File: src/rtl/hex_display_pkg.sv
// rtl/hex_display_pkg.sv - shared types and helpers for the hex display arbiter
package hex_display_pkg;

  typedef enum logic [1:0] {ST_IDLE, ST_GRANT, ST_GAP} disp_state_t;

  // Counter width able to hold cycles-1; never narrower than one bit
  function automatic int cnt_width(input int cycles);
    return (cycles > 2) ? $clog2(cycles) : 1;
  endfunction

endpackage

File: src/rtl/rr_picker.sv
// rtl/rr_picker.sv - combinational round-robin picker starting after the last winner
module rr_picker #(
  parameter int NUM_REQ = 3,
  parameter int IW      = (NUM_REQ > 1) ? $clog2(NUM_REQ) : 1
) (
  input  logic [NUM_REQ-1:0] req,
  input  logic [IW-1:0]      last,
  output logic [NUM_REQ-1:0] grant,
  output logic [IW-1:0]      idx,
  output logic               valid
);

  logic [IW-1:0] cand;

  // Scan from last+1 upward with wrap; the first requester found wins
  always_comb begin
    grant = '0;
    idx   = '0;
    valid = 1'b0;
    cand  = '0;
    for (int k = 1; k <= NUM_REQ; k++) begin
      cand = IW'((int'(last) + k) % NUM_REQ);
      if (!valid && req[cand]) begin
        valid       = 1'b1;
        grant[cand] = 1'b1;
        idx         = cand;
      end
    end
  end

endmodule

File: src/rtl/hex_display_arbiter.sv
// rtl/hex_display_arbiter.sv - time-shares the hex digits between requesters
module hex_display_arbiter
  import hex_display_pkg::*;
#(
  parameter int NUM_HEX     = 6,
  parameter int NUM_REQ     = 3,
  parameter int HOLD_CYCLES = 50_000_000,
  parameter int GAP_CYCLES  = 2
) (
  input  logic                         i_clock,
  input  logic                         i_reset,
  input  logic [NUM_REQ-1:0]           i_req,
  input  logic [NUM_REQ*NUM_HEX*4-1:0] i_hex_data,
  input  logic                         i_next,
  output logic [NUM_REQ-1:0]           o_grant,
  output logic [NUM_HEX*4-1:0]         o_hex,
  output logic                         o_enable,
  output logic                         o_busy
);

  localparam int DW  = NUM_HEX * 4;
  localparam int IW  = $clog2(NUM_REQ);
  localparam int HW  = cnt_width(HOLD_CYCLES);
  localparam int GW  = cnt_width(GAP_CYCLES);
  localparam logic [HW-1:0] HOLD_RELOAD = HW'(HOLD_CYCLES - 1);
  localparam logic [GW-1:0] GAP_RELOAD  = GW'(GAP_CYCLES - 1);
  localparam logic [IW-1:0] LAST_INIT   = IW'(NUM_REQ - 1);

  disp_state_t         state;
  logic [HW-1:0]       hold_cnt;
  logic [GW-1:0]       gap_cnt;
  logic [IW-1:0]       last_grant;

  logic [NUM_REQ-1:0]  pick_grant;
  logic [IW-1:0]       pick_idx;
  logic                pick_valid;
  logic                owner_req;
  logic                other_req;

  rr_picker #(
    .NUM_REQ (NUM_REQ),
    .IW      (IW)
  ) u_picker (
    .req   (i_req),
    .last  (last_grant),
    .grant (pick_grant),
    .idx   (pick_idx),
    .valid (pick_valid)
  );

  // Owner still wants the display / someone else is waiting for it
  always_comb begin
    owner_req = |(i_req & o_grant);
    other_req = |(i_req & ~o_grant);
  end

  // Digits of the current owner; all-zero while nobody owns the display
  always_comb begin
    o_hex = '0;
    for (int r = 0; r < NUM_REQ; r++) begin
      if (o_grant[r]) begin
        o_hex = o_hex | i_hex_data[r*DW +: DW];
      end
    end
  end

  // Ownership state machine: grant, hold/rotate, blank gap, idle
  always_ff @(posedge i_clock) begin
    if (i_reset) begin
      state      <= ST_IDLE;
      o_grant    <= '0;
      o_busy     <= 1'b0;
      o_enable   <= 1'b0;
      hold_cnt   <= '0;
      gap_cnt    <= '0;
      last_grant <= LAST_INIT;
    end else begin
      case (state)
        ST_IDLE: begin
          if (pick_valid) begin
            state      <= ST_GRANT;
            o_grant    <= pick_grant;
            last_grant <= pick_idx;
            hold_cnt   <= HOLD_RELOAD;
            o_busy     <= 1'b1;
            o_enable   <= 1'b1;
          end
        end
        ST_GRANT: begin
          if (!owner_req || (((hold_cnt == '0) || i_next) && other_req)) begin
            state    <= ST_GAP;
            o_grant  <= '0;
            o_busy   <= 1'b0;
            o_enable <= 1'b0;
            gap_cnt  <= GAP_RELOAD;
          end else if (hold_cnt == '0) begin
            hold_cnt <= HOLD_RELOAD;
          end else begin
            hold_cnt <= hold_cnt - 1'b1;
          end
        end
        ST_GAP: begin
          if (gap_cnt == '0) begin
            if (pick_valid) begin
              state      <= ST_GRANT;
              o_grant    <= pick_grant;
              last_grant <= pick_idx;
              hold_cnt   <= HOLD_RELOAD;
              o_busy     <= 1'b1;
              o_enable   <= 1'b1;
            end else begin
              state <= ST_IDLE;
            end
          end else begin
            gap_cnt <= gap_cnt - 1'b1;
          end
        end
        default: begin
          state    <= ST_IDLE;
          o_grant  <= '0;
          o_busy   <= 1'b0;
          o_enable <= 1'b0;
        end
      endcase
    end
  end

endmodule

File: config.mk
export PLATFORM = asap7
export DESIGN_NAME = hex_display_arbiter
export DESIGN_NICKNAME = d
export VERILOG_FILES = /design/src/rtl/hex_display_pkg.sv /design/src/rtl/rr_picker.sv /design/src/rtl/hex_display_arbiter.sv
export SDC_FILE = /design/constraint.sdc
export NUM_CORES = 1
export LEC_CHECK = 0
export BUFFER_PORTS_ARGS = -buffer_cell BUFx2_ASAP7_75t_R
export CORE_MARGIN = 1.5
export CORE_UTILIZATION = 25
export CORNER = TC
export CTS_BUF_LIST = BUFx4_ASAP7_75t_R
export DETAILED_ROUTE_END_ITERATION = 10
export GPL_TIMING_DRIVEN = 0
export HOLD_SLACK_MARGIN = 8.0
export PLACE_DENSITY = 0.45
export SYNTH_ARGS = -nofsm -noshare
export SYNTH_HDL_FRONTEND = slang
export SYNTH_SLANG_ARGS = --single-unit
File: constraint.sdc
# times in ps, capacitances in fF
create_clock -name i_clock -period 615 [get_ports i_clock]
set_clock_uncertainty 20 [all_clocks]
set_input_delay 61.5 -clock i_clock [delete_from_list [all_inputs] [get_ports i_clock]]
set_output_delay 61.5 -clock i_clock [all_outputs]
set_load 1 [all_outputs]
==> results of run 1 <==
[sequential cells by signal (all words and copies together), names as in the netlist]
| signal | flops |
|---|---|
| hold_cnt | 26 |
| o_grant | 3 |
| last_grant | 2 |
| state | 2 |
| gap_cnt | 1 |
| o_busy | 1 |
| o_enable | 1 |
[report_power, final]
| part | internal, mW | leakage, nW | switching (mW) |
|---|---|---|---|
| combinational | 0.0374 | 30.1 | 0.0353 |
| clock | 0.0208 | 0.887 | 0.0237 |
| sequential | 0.0778 | 8.13 | 0.00860 |
[layout by cell type (no fill, tap or decap), types with 2 or more instances in the layout]
master,Yosys,final
AND4x2_ASAP7_75t_R,7,7
AO22x1_ASAP7_75t_R,6,6
AO222x2_ASAP7_75t_R,26,26
OA211x2_ASAP7_75t_R,4,4
OAI21x1_ASAP7_75t_R,2,2
AOI21x1_ASAP7_75t_R,8,8
BUFx6f_ASAP7_75t_R,4,4
AND2x2_ASAP7_75t_R,3,3
AND3x1_ASAP7_75t_R,18,18
OR2x2_ASAP7_75t_R,4,4
NOR2x1_ASAP7_75t_R,8,8
OR3x1_ASAP7_75t_R,7,7
BUFx4_ASAP7_75t_R,1,8
AO21x1_ASAP7_75t_R,10,10
BUFx2_ASAP7_75t_R,10,116
AND5x2_ASAP7_75t_R,2,2
BUFx3_ASAP7_75t_R,2,2
OAI22x1_ASAP7_75t_R,11,11
NAND2x1_ASAP7_75t_R,11,11
DFFHQNx1_ASAP7_75t_R,36,36
AOI221x1_ASAP7_75t_R,2,2
NAND3x1_ASAP7_75t_R,2,2
AND5x1_ASAP7_75t_R,9,9
AO32x1_ASAP7_75t_R,9,9
INVx1_ASAP7_75t_R,35,35
AO21x2_ASAP7_75t_R,2,2
OA21x2_ASAP7_75t_R,3,3
AOI211x1_ASAP7_75t_R,13,13
AND4x1_ASAP7_75t_R,10,10
[per-stage QoR]
stage / power [mW] / setup WS (ps) / hold slack [ps]
after floorplan: 0.139 / 286 / 31.7
after global placement: 0.162 / 255 / 33.1
after detailed placement: 0.162 / 255 / 33.7
after CTS: 0.205 / 257 / 23.2
after global routing: 0.211 / 248 / 24.8
final: 0.204 / 255 / 24.6
[worst min-delay path: stages]
cell and delay (ps):
BUFx2_ASAP7_75t_R 21, INVx1_ASAP7_75t_R 9, OR4x1_ASAP7_75t_R 16, OAI21x1_ASAP7_75t_R 7
[kinds of logic (layout without fill, tap and decap cells)]
family          Yosys count  in the layout  synth area share
compound gates           99             99             0.387
buf+inv                  54            168            0.0913
xor+xnor                  1              1           0.00437
simple gates             83             83             0.231
flops                    36             36             0.286
[worst max-delay path by stage]
stage / from / endpoint / slack [ps] / cells past startpoint
after CTS: hold_cnt[14] / hold_cnt[24] / 257 / 7
after detailed placement: hold_cnt[14] / hold_cnt[7] / 255 / 7
after floorplan: hold_cnt[14] / hold_cnt[7] / 286 / 7
final: hold_cnt[14] / hold_cnt[24] / 255 / 7
after global routing: hold_cnt[14] / hold_cnt[19] / 248 / 7
after global placement: hold_cnt[14] / hold_cnt[7] / 255 / 7
[cell usage after synthesis (4+ instances only)]
cell                  count
AOI211x1_ASAP7_75t_R     13
AO22x1_ASAP7_75t_R        6
AND4x2_ASAP7_75t_R        7
AOI21x1_ASAP7_75t_R       8
INVx1_ASAP7_75t_R        35
AO222x2_ASAP7_75t_R      26
OR3x1_ASAP7_75t_R         7
NAND2x1_ASAP7_75t_R      11
AND5x1_ASAP7_75t_R        9
AND4x1_ASAP7_75t_R       10
AND3x1_ASAP7_75t_R       18
OAI22x1_ASAP7_75t_R      11
BUFx2_ASAP7_75t_R        10
NOR2x1_ASAP7_75t_R        8
BUFx6f_ASAP7_75t_R        4
AO32x1_ASAP7_75t_R        9
DFFHQNx1_ASAP7_75t_R     36
OA211x2_ASAP7_75t_R       4
OR2x2_ASAP7_75t_R         4
AO21x1_ASAP7_75t_R       10
[per-layer routing]
metal | track usage | share of wire | up-vias | routed length (microns)
M1 | - | - | 1322 | -
M2 | 0.143 | 0.47 | 1806 | 526
M3 | 0.103 | 0.41 | 211 | 461
M4 | 0.0205 | 0.11 | 13 | 121
M5 | 0.00805 | 0.0089 | 0 | 10
M6 | 0 | 0 | 0 | 0
M7 | 0 | 0 | - | 0
[area by class of cell]
type / count / area (sq um) / share of cell area
plain buffers: 19 / 1.82 / 0.0381
clock buffers: 7 / 0.714 / 0.0149
well taps: 88 / 2.57 / 0.0537
clock inverters: 1 / 0.0583 / 0.00122
inverters: 35 / 1.53 / 0.0320
repair buffers: 106 / 7.73 / 0.162
multi-input cells: 183 / 22.9 / 0.479
flip-flops and latches: 36 / 10.5 / 0.220
==> results, run 1 <==
- The run finished with clean final reports.
- The overall track demand over capacity in global routing is 0.0566.
- The flop-to-flop setup slack is ~250 ps.
- Timing would allow up to about 2800 MHz.
- The effective utilization at floorplan is 0.256.
- The count of endpoints failing hold in the final timing report is 0.
- The synthesized design contains 36 register bits.
- After detailed routing, the number of remaining DRC violations is 0.
- Adding up every negative setup slack in the final design gives 0 ps.
- Setup repair after global routing left no endpoint under its margin.
- After floorplanning, the core was sized to cover 144 sq um.
- Counting instances, the worst hold path has a depth of 4.
- The kind of cell with the highest combined delay on the critical path is simple AND/OR/NAND/NOR gates.
- Summing over every cut layer, the via total after detailed routing is ~3400.
- Port buffering added 106 buffers.
- The clock tree root buffer cell is BUFx4_ASAP7_75t_R.
- The hold buffer count at CTS is 0.
- The endpoint of the worst register-to-register path is hold_cnt[24].
- Global routing finished with a remaining overflow of 0.
- The insertion delay of the later-clocked pin in the worst-skew pair is 55 ps.
- The part of the cycle the worst path needs is 0.585.
- The detail-routed net length per standard cell is 2.36 microns.
- The number of inserted diodes is 0.
- Dividing total power by cell area gives a power density of roughly 4300 nW/um^2.
- The distinct cell type count after synthesis is 37.
- The number of placement rows is 44.
- Setup violations remaining at the end of the flow were counted as 0.
- The first detailed-routing pass ran for 4 iterations.
- The routed design could run at a clock period as short as 360 ps.
- The clock edge transition at the registers on the reported setup and hold paths is between 20 and 25 ps.
- between 100 and 150 I/O pins were placed.
- The critical path goes through AND5x2 -> AND5x2 -> AO31x2 -> AOI21x1 -> BUFx6f -> OAI22x1 -> AO32x1.
- The via density per instance is approximately 7.1.
- The number of buffers and inverters on the critical path is 1.
- Fill cells in the final layout number just under 700.
- Counting flops with an async set or reset pin after synthesis yields a share of 0.
- The placed instances occupy a cell area of between 40 and 50 sq um.
- The share of cells above drive strength 1 is 0.486.
- The post-route standard cell area excluding fillers is between 40 and 50 sq um.
- The worst hold path terminates at o_grant[0].
- The final RePlAce weighted congestion is 0.577.
- TritonCTS built the clock tree.
- The first global-routing pass estimated 1680 microns of wire.
- The relative area change from synthesis to final layout is 30.1%.
- The die is ~15 microns wide.
- Detailed placement ended at an HPWL of between 800 and 900 microns.
- The setup path with the least slack is of type reg -> reg.
- The via count of the first global-routing pass was slightly above 3000.
- Measured against its own limit, the worst slew margin works out to 0.737.
- For this run, the number of Yosys warnings is 1.
- The initial DRC count is 89.
- Each instance of the synthesized netlist takes up on average 0.135 sq um.
- The most common flop cell mapped by yosys is DFFHQNx1_ASAP7_75t_R.
- For the worst setup path, the data arrival time is between 300 and 400 ps.
- The cell count after synthesis came out at approximately 270.
- The largest individual stage delay along the critical path comes from the cell DFFHQNx1_ASAP7_75t_R.
- The top-area cell type share of the netlist area is 0.286.
- The number of clock buffers inserted by TritonCTS is 5.
- The required time of the critical path is between 600 and 700 ps.
- In the post-synthesis netlist, the biggest area contributors are DFFHQNx1_ASAP7_75t_R (29%), AO222x2_ASAP7_75t_R (12%), AOI211x1_ASAP7_75t_R (6.2%).
- The class of the tightest hold or removal check is in -> reg.
- The worst reg-to-reg path cell count is 7.
- The worst-path maximum fanout is 10.
- Counting stages on the worst path, the most repeated cell is AND5x2_ASAP7_75t_R.
- The largest single stage delay on the critical path is about 74 ps.
- The static leakage power is around 39 nW.
- The share of the Yosys chip area taken by registers is 0.286.
- The post-synthesis cell area is between 30 and 40 sq um.
- Measured on the finished design, the core utilization comes to 0.333.
- The remaining antenna violation count is 0.
- The clock passes through at most 2 buffers.
- At the pin with the least slew margin, the transition time is between 80 and 90 ps.
- Summed over all layers, the routed wires come to 1120 microns.
- The startpoint identified for the worst hold timing path is i_req[0].
- The total placed cells including tap cells is 467.
- The post-CTS setup-driven buffer insertion count is 0.
- The H-tree depth reported by CTS is 2.
- The launching point of the worst reg2reg path is hold_cnt[14].
- The count of cells in the finished layout, fillers not included, comes to 475.
- The largest net degree at the start of global routing is 11.
- The kind of end point of the critical path is a flip-flop.
- The sort of element at the start of the critical path is a flip-flop.
- The floorplan step set the die height to between 15 and 20 microns.
- The number of nets in the synthesized netlist is roughly 350.
- The number of max-slew violations in the final report is 0.
- Post-CTS repair changed the size of 0 cells.
- The tool flagged a number of max-cap violations equal to 0.
- The largest total area in the synthesized netlist belongs to DFFHQNx1_ASAP7_75t_R.
- The floorplan step defined a die boundary enclosing between 200 and 250 sq um.
- After the last flow step, the layout net total stands at about 460.
- The number of sinks driven by the clock tree is 36.
- IR analysis of the VDD net gives a maximum drop of roughly 0.78 mV.
(Power assumes the default switching activity.)
==> run 2: changes to the inputs <==
--- a/config.mk
+++ b/config.mk
@@ -13,7 +13,7 @@
 export DETAILED_ROUTE_END_ITERATION = 10
 export GPL_TIMING_DRIVEN = 0
 export HOLD_SLACK_MARGIN = 8.0
-export PLACE_DENSITY = 0.45
+export PLACE_DENSITY = 0.47
 export SYNTH_ARGS = -nofsm -noshare
 export SYNTH_HDL_FRONTEND = slang
 export SYNTH_SLANG_ARGS = --single-unit
==> constraint.sdc (replaced) <==
# times in ps, capacitances in fF
create_clock -name i_clock -period 290 [get_ports i_clock]
set_clock_uncertainty 20 [all_clocks]
set_input_delay 29 -clock i_clock [delete_from_list [all_inputs] [get_ports i_clock]]
set_output_delay 29 -clock i_clock [all_outputs]
set_load 1 [all_outputs]
==> run 2 against run 1 <==
Against the previous run:
- largest cell class unchanged
- die area is the same
- cell area increased by 10%
- critical path type unchanged
- maximum frequency up 14%
- final cell count rose by 9.7%
- flip-flop and latch count is the same
- first-iteration DRC count rose by 49%
- largest power group is now combinational cells
- clock power grew 110%
- the run now ends with setup timing unresolved
==> results, run 2 (synthesis results as in run 1) <==
- The clock edge transition at the registers on the reported setup and hold paths came to 23 ps (about the same).
- hold_cnt holds more flip-flops than any other register.
- The share of cells above drive strength 1 is 0.564 (+0.0777).
- The post-route standard cell area excluding fillers came to 52.6 sq um (+10%).
- The H-tree depth reported by CTS came to 2 (unchanged).
- The required time of the critical path is 316 ps (-323 ps).
- The cell-internal power is 308 uW (+130%).
- The overall track demand over capacity in global routing is 0.0631 (+0.00645).
- The switching power of the nets came to 152 uW (+120%).
- The most common cell after layout, fill and taps aside is BUFx2_ASAP7_75t_R.
- The worst-case setup slack after placement was -65.4 ps (-320 ps).
- The largest vdd supply drop is 2.25 mV (+190%).
- The via count of the first global-routing pass came to 3392 (+10%).
- The number of maximum-capacitance violations is 0 (unchanged).
- In the layout the commonest cells are BUFx2_ASAP7_75t_R (114), BUFx3_ASAP7_75t_R (46), DFFHQNx1_ASAP7_75t_R (34).
- The worst hold path terminates at o_grant[0].
- The number of design rule violations left after detail routing came to 0 (unchanged).
- Among all stages on the critical path, the largest delay is contributed by DFFHQNx1_ASAP7_75t_R.
- The worst slew margin relative to its limit is 0.717 (-0.0195).
- In this run the critical register-to-register path is launched from hold_cnt[0].
- The insertion delay of the later-clocked pin in the worst-skew pair is 56 ps (about the same).
- The maximum number of buffers from clock root to sink is 2 (unchanged).
- The flow ran to the end, but the final reports show violations.
- The number of inserted diodes is 0 (unchanged).
- The final RePlAce weighted congestion is 0.570 (-1.1%).
- The worst endpoint data arrival time is 342 ps (-41 ps).
- The relative area change from synthesis to final layout is 43.2%.
- The number of placement rows came to 44 (unchanged).
- The setup-violating endpoint count in the final report was 34 (+34).
- The placeable core region is 144 sq um (unchanged).
- The count of endpoints failing hold in the final timing report was 0 (unchanged).
- The core occupancy in the finished layout was 0.366 (+0.0335).
- The total via count after detailed routing is 3743 (+12%).
- The signal on the critical path passes through AND4x2 -> AND5x2 -> AO31x2 -> AO21x2 -> BUFx6f -> AND4x1 -> OR2x2.
- The total placed cells including tap cells is 467 (unchanged).
- The smallest setup slack after layout was -26.4 ps (-281 ps).
- The worst reg-to-reg path cell count is 7 (unchanged).
- The highest achievable clock rate is 3160 MHz (+14%).
- Clock tree synthesis selected as its root buffer the cell BUFx4_ASAP7_75t_R.
- The post-placement cell area is 47.1 sq um (+0.12%).
- The number of clock buffers inserted by TritonCTS is 5 (unchanged).
- The count of input and output buffers is 106 (unchanged).
- The static leakage power is 47.3 nW (+21%).
- The net switching fraction of the power is 0.330 (-0.00243).
- The overflow left after global routing was 0 (unchanged).
- The first-pass GRT wire length is 1860 microns (+11%).
- The detailed placement HPWL is 891 microns (+2.2%).
- The number of max-slew violations in the final report is 0 (unchanged).
- The area of the die came to 229 sq um (unchanged).
- The part of the cycle the worst path needs is 1.09 (+0.506).
- The wire length reported by the detailed router is 1250 microns (+11%).
- The number of sinks driven by the clock tree is 36 (unchanged).
- The detail-routed net length per standard cell is 2.39 microns (+1.4%).
- In the final layout, the registers with the most flip-flops are hold_cnt (26), o_grant (3).
- The worst hold path stage count is 5 (+1).
- TritonCTS built the clock tree.
- The flip-flop count of the largest register, all copies and words added is 26 (unchanged).
- The height of the die came to 15.1 microns (unchanged).
- The kind of end point of the critical path is a flip-flop.
- The power density over the cells was 8750 nW/um^2 (+110%).
- The chip width came to 15.1 microns (unchanged).
- The worst setup path is of the reg -> reg kind.
- The clock network power share is 0.206 (-0.013).
- The part of the power in registers is 0.387 (-0.037).
- Setup repair after global routing could not meet its margin everywhere.
- The effective utilization at floorplan came to 0.256 (unchanged).
- The final reports fail on setup timing.
- The worst register-to-register path ends at gap_cnt.
- The I/O pin count came to 107 (unchanged).
- The initial DRC count is 133 (+49%).
- The sort of element at the start of the critical path is a flip-flop.
- The slew at the pin closest to its max-slew limit is 90.6 ps (+6.24 ps).
- The delay of the slowest critical-path stage is 58 ps (-16 ps).
- The final cell count without fillers is 521 (+9.7%).
- The via density per instance is 7.18 (+1.8%).
- The startpoint of the lowest-slack hold path is i_req[0].
- The accumulated negative setup slack came to -556 ps (-556 ps).
- The flop-to-flop setup slack is -26 ps (-281 ps).
- The largest net degree at the start of global routing is 11 (unchanged).
- The final critical path time including I/O delays and setup is 316 ps (-43.6 ps).
- The relative contribution of combinational cells to total power is 0.407 (+0.050).
- The number of nets in the layout came to 510 (+9.9%).
- The length of the first detailed-routing pass in iterations is 4 (unchanged).
- The worst-path maximum fanout is 10 (unchanged).
- The remaining antenna violation count was 0 (unchanged).
- In this run the worst hold path is classified as in -> reg.
[run 2: cell types whose count changed in the layout (fill, tap and decap cells not counted), moves of 2 or more]
cell,previous run,this run
AND5x1_ASAP7_75t_R,9,7
AND5x2_ASAP7_75t_R,2,4
BUFx2_ASAP7_75t_R,116,114
BUFx3_ASAP7_75t_R,2,46
BUFx6f_ASAP7_75t_R,4,6
DFFHQNx1_ASAP7_75t_R,36,34
DFFHQNx2_ASAP7_75t_R,0,2
INVx1_ASAP7_75t_R,35,31
INVx2_ASAP7_75t_R,1,5
[run 2: worst max-delay path: cells and delay by family (launching register included)]
kind / cells / cell delay, ps
AO/OA/AOI/OAI: 2 / 54
buffers and inverters: 1 / 23
flip-flops: 1 / 58
AND/OR/NAND/NOR: 4 / 149
[run 2: routing by layer]
metal  up-vias  track usage  routed length [microns]
M7           -            0                        0
M6           0            0                        0
M5           0      0.00715                       14
M4          22       0.0242                      138
M3         246        0.113                      523
M2        2059        0.162                      568
M1        1416            -                        -
[run 2: how the worst max path moves through the flow]
stage                start          end  slack (ps)  depth (start not counted)
3_5_place_dp   hold_cnt[9]  hold_cnt[7]         -65                          7
4_1_cts        hold_cnt[0]      gap_cnt         -28                          7
6_report       hold_cnt[0]      gap_cnt         -26                          7
5_1_grt        hold_cnt[2]     state[1]         -33                          7
3_3_place_gp   hold_cnt[9]  hold_cnt[7]         -67                          7
2_1_floorplan  hold_cnt[9]  hold_cnt[7]         -36                          7
[run 2: metrics by stage]
stage / hold slack, ps / total power [mW]
2_1_floorplan: 24.0 / 0.295
3_3_place_gp: 33.3 / 0.343
3_5_place_dp: 33.8 / 0.344
4_1_cts: 10.0 / 0.459
5_1_grt: 11.0 / 0.476
6_report: 11.2 / 0.460
[run 2: power groups by stage]
stage               Clock, mW  Combinational (mW)  Sequential, mW
floorplan                   0               0.109           0.186
global placement            0               0.155           0.189
detailed placement          0               0.155           0.189
CTS                    0.0967               0.184           0.178
global route            0.101               0.196           0.179
finish                 0.0950               0.187           0.178
[run 2: area by class of cell]
class	instances	area [sq um]
fillers	716	91.1
multi-input cells	184	23.5
repair buffers	151	11.6
flip-flops and latches	36	10.5
well taps	88	2.57
plain buffers	19	2.06
inverters	35	1.59
clock buffers	7	0.714
clock inverters	1	0.0583
[run 2: what timing repair did]
| item | in CTS | in global routing |
|---|---|---|
| endpoints found under the setup margin | 53 | 53 |
| hold endpoints to repair | 12 | 0 |
| gates cloned | 3 | 0 |
| pin swaps | 21 | 6 |
| setup buffers | 34 | 6 |
| hold buffers | 4 | 0 |
| resized for setup | 15 | 9 |
==> run 3: changes to the inputs <==
--- a/config.mk
+++ b/config.mk
@@ -14,6 +14,9 @@
 export GPL_TIMING_DRIVEN = 0
 export HOLD_SLACK_MARGIN = 8.0
 export PLACE_DENSITY = 0.47
+export RECOVER_POWER = 100
+export SETUP_SLACK_MARGIN = 20.0
 export SYNTH_ARGS = -nofsm -noshare
 export SYNTH_HDL_FRONTEND = slang
 export SYNTH_SLANG_ARGS = --single-unit
+export TNS_END_PERCENT = 5
==> run 3 against run 2 <==
Against the previous run:
- global-route usage fell by 0.10 points
- sequential power barely moved
- the flow still finishes with violations (setup timing)
- maximum frequency fell by 0.16%
- combinational power barely moved
- largest power group unchanged
- critical endpoint is now hold_cnt[21]
- count of clock-buffer cells in the layout did not move
- first-iteration DRC count rose by 11%
- highest routed layer unchanged
- routed wire length fell by 1.1%
==> results, run 3 (synthesis results as in run 1) <==
- The worst endpoint data arrival time is 347 ps (+5 ps).
- The overflow left after global routing is 0 (unchanged).
- The number of placement rows was 44 (unchanged).
- The required time of the critical path came to 320 ps (+4 ps).
- The cell-internal power is 307 uW (-0.50%).
- The final critical path time including I/O delays and setup is 317 ps (+0.522 ps).
- The worst slew margin relative to its limit came to 0.739 (+0.0219).
- The wire length reported by the detailed router is 1230 microns (-1.1%).
- The number of design rule violations left after detail routing is 0 (unchanged).
- The flow ran to the end, but the final reports show violations.
- The number of sinks driven by the clock tree is 36 (unchanged).
- The most common cell after layout, fill and taps aside is BUFx2_ASAP7_75t_R.
- The largest register by flop count is hold_cnt.
- The post-route M2 wirelength is 533 microns (-6.2%).
- The count of input and output buffers is 106 (unchanged).
- The launching point of the worst reg2reg path is hold_cnt[15].
- The worst reg-to-reg path cell count was 7 (unchanged).
- The setup-violating endpoint count in the final report is 34 (unchanged).
- The post-route standard cell area excluding fillers is 52.1 sq um (-1.0%).
- By startpoint and endpoint, the worst setup path is classified as reg -> reg.
- After global routing, the most crowded layer is M2.
- The first-pass GRT wire length is 1830 microns (-2.0%).
- The effective utilization at floorplan was 0.256 (unchanged).
- The flop-to-flop setup slack is -27 ps (about the same).
- The smallest setup slack after layout came to -26.9 ps (-0.522 ps).
- The share of cells above drive strength 1 is 0.555 (-0.00901).
- Setup repair after global routing could not meet its margin everywhere.
- The maximum number of buffers from clock root to sink came to 2 (unchanged).
- The M4 usage in global routing is 0.0248 (+0.000690).
- The number of clock buffers inserted by TritonCTS is 5 (unchanged).
- The relative area change from synthesis to final layout is 41.8%.
- TritonCTS built the clock tree.
- The overall track demand over capacity in global routing is 0.0620 (-0.00101).
- The static leakage power is 47.1 nW (-0.48%).
- The count of fill cells added during filler insertion is 679 (-5.2%).
- The flip-flop count of the largest register, all copies and words added came to 26 (unchanged).
- The detailed-routed wire length on M3 came to 521 microns (-0.38%).
- The insertion delay of the later-clocked pin in the worst-skew pair is 56 ps (about the same).
- The power density over the cells is 8800 nW/um^2 (+0.57%).
- The total via count after detailed routing is 3654 (-2.4%).
- The H-tree depth reported by CTS is 2 (unchanged).
- The clock edge transition at the registers on the reported setup and hold paths is 23 ps (about the same).
- The relative contribution of combinational cells to total power is 0.401 (-0.006).
- The chip width is 15.1 microns (unchanged).
- The number of maximum-capacitance violations is 0 (unchanged).
- The part of the power in registers is 0.390 (+0.003).
- The tree is rooted in a BUFx4_ASAP7_75t_R.
- The worst hold path stage count was 5 (unchanged).
- The M2 demand-to-capacity share in global routing is 0.152 (-0.00975).
- The core occupancy in the finished layout is 0.362 (-0.00365).
- The detail-routed net length per standard cell is 2.41 microns (+1.0%).
- The detailed placement HPWL is 894 microns (+0.31%).
- The clock network power share is 0.208 (+0.002).
- The post-placement cell area is 47.0 sq um (-0.12%).
- The length of the first detailed-routing pass in iterations is 4 (unchanged).
- The largest net degree at the start of global routing is 11 (unchanged).
- The count of endpoints failing hold in the final timing report was 0 (unchanged).
- The wire length on M4 was 145 microns (+5.1%).
- The via count of the first global-routing pass came to 3296 (-2.8%).
- The largest registers in the layout are hold_cnt (26), o_grant (3).
- The worst-path maximum fanout is 4 (-6).
- The slew at the pin closest to its max-slew limit is 83.5 ps (-7.02 ps).
- The net switching fraction of the power is 0.330 (+0.000458).
- The number of nets in the layout is 499 (-2.2%).
- The switching power of the nets is 151 uW (-0.29%).
- The area of the die is 229 sq um (unchanged).
- The part of the cycle the worst path needs is 1.09 (+0.00180).
- The via density per instance came to 7.16 (-0.27%).
- The largest vdd supply drop was 1.93 mV (-14%).
- In the layout the commonest cells are BUFx2_ASAP7_75t_R (97), BUFx3_ASAP7_75t_R (50), DFFHQNx1_ASAP7_75t_R (34).
- The startpoint of the lowest-slack hold path is i_req[2].
- The final RePlAce weighted congestion is 0.616 (+8.0%).
- The I/O pin count came to 107 (unchanged).
- The final reports fail on setup timing.
- The launch point of the worst path is hold_cnt[15].
- The highest achievable clock rate is 3160 MHz (-0.16%).
- The number of inserted diodes is 0 (unchanged).
- The kind of end point of the critical path is a flip-flop.
- STA classifies the critical path startpoint as a flip-flop.
- The number of max-slew violations in the final report was 0 (unchanged).
- The initial DRC count is 148 (+11%).
- The min-delay analysis places its worst path in the category in -> reg.
- The remaining antenna violation count is 0 (unchanged).
- The global routing usage on M3 came to 0.112 (-0.000793).
- The placeable core region came to 144 sq um (unchanged).
- The height of the die is 15.1 microns (unchanged).
[run 3: layout make-up]
class                   count  area (sq um)  share of cell area
clock buffers               7         0.714              0.0137
clock inverters             1        0.0583             0.00112
plain buffers              19          2.22              0.0426
well taps                  88          2.57              0.0493
repair buffers            140          10.9               0.209
flip-flops and latches     36          10.5               0.202
inverters                  35          1.59              0.0305
multi-input cells         184          23.5               0.451
[run 3: final timing paths]
path,endpoint
min reg2reg,o_busy
min,o_grant[2]
max reg2reg,hold_cnt[21]
max,hold_cnt[21]
[run 3: layer usage]
metal / vias to the layer above / share of wire
M7: - / 0
M1: 1394 / -
M5: 0 / 0.024
M4: 28 / 0.12
M2: 1975 / 0.43
M3: 257 / 0.42
M6: 0 / 0
[run 3: per-stage QoR]
stage / worst slack [ps] / hold slack (ps) / TNS (ps) / cells / power [mW]
after floorplan: -36.2 / 24.0 / -912 / 273 / 0.295
after global placement: -68.0 / 33.1 / -1865 / 467 / 0.344
after detailed placement: -65.8 / 33.6 / -1803 / 467 / 0.344
after CTS: -27.1 / 15.0 / -676 / 503 / 0.456
after global routing: -33.4 / 14.3 / -1003 / 510 / 0.474
final: -26.9 / 16.8 / -605 / 510 / 0.458
[run 3: timing repair]
item                                   CTS  global route
setup endpoints to repair               63            58
pin swaps                               21            25
resized for setup                       42            16
hold buffers                             5             0
cloned                                   0             3
endpoints found under the hold margin   12             0
setup buffers                           23             4
[run 3: power groups by stage]
stage	Clock [mW]	Sequential, mW	Combinational (mW)
floorplan	0	0.186	0.109
global placement	0	0.189	0.155
detailed placement	0	0.189	0.155
CTS	0.0973	0.179	0.180
global route	0.101	0.180	0.193
finish	0.0953	0.179	0.184
[run 3: critical path: stages (launching register included)]
cell and delay [ps]:
DFFHQNx1_ASAP7_75t_R 60, AND5x2_ASAP7_75t_R 47, BUFx3_ASAP7_75t_R 21, AND4x2_ASAP7_75t_R 42, AND5x1_ASAP7_75t_R 43, AO21x1_ASAP7_75t_R 21
AND5x1_ASAP7_75t_R 43, AOI211x1_ASAP7_75t_R 12
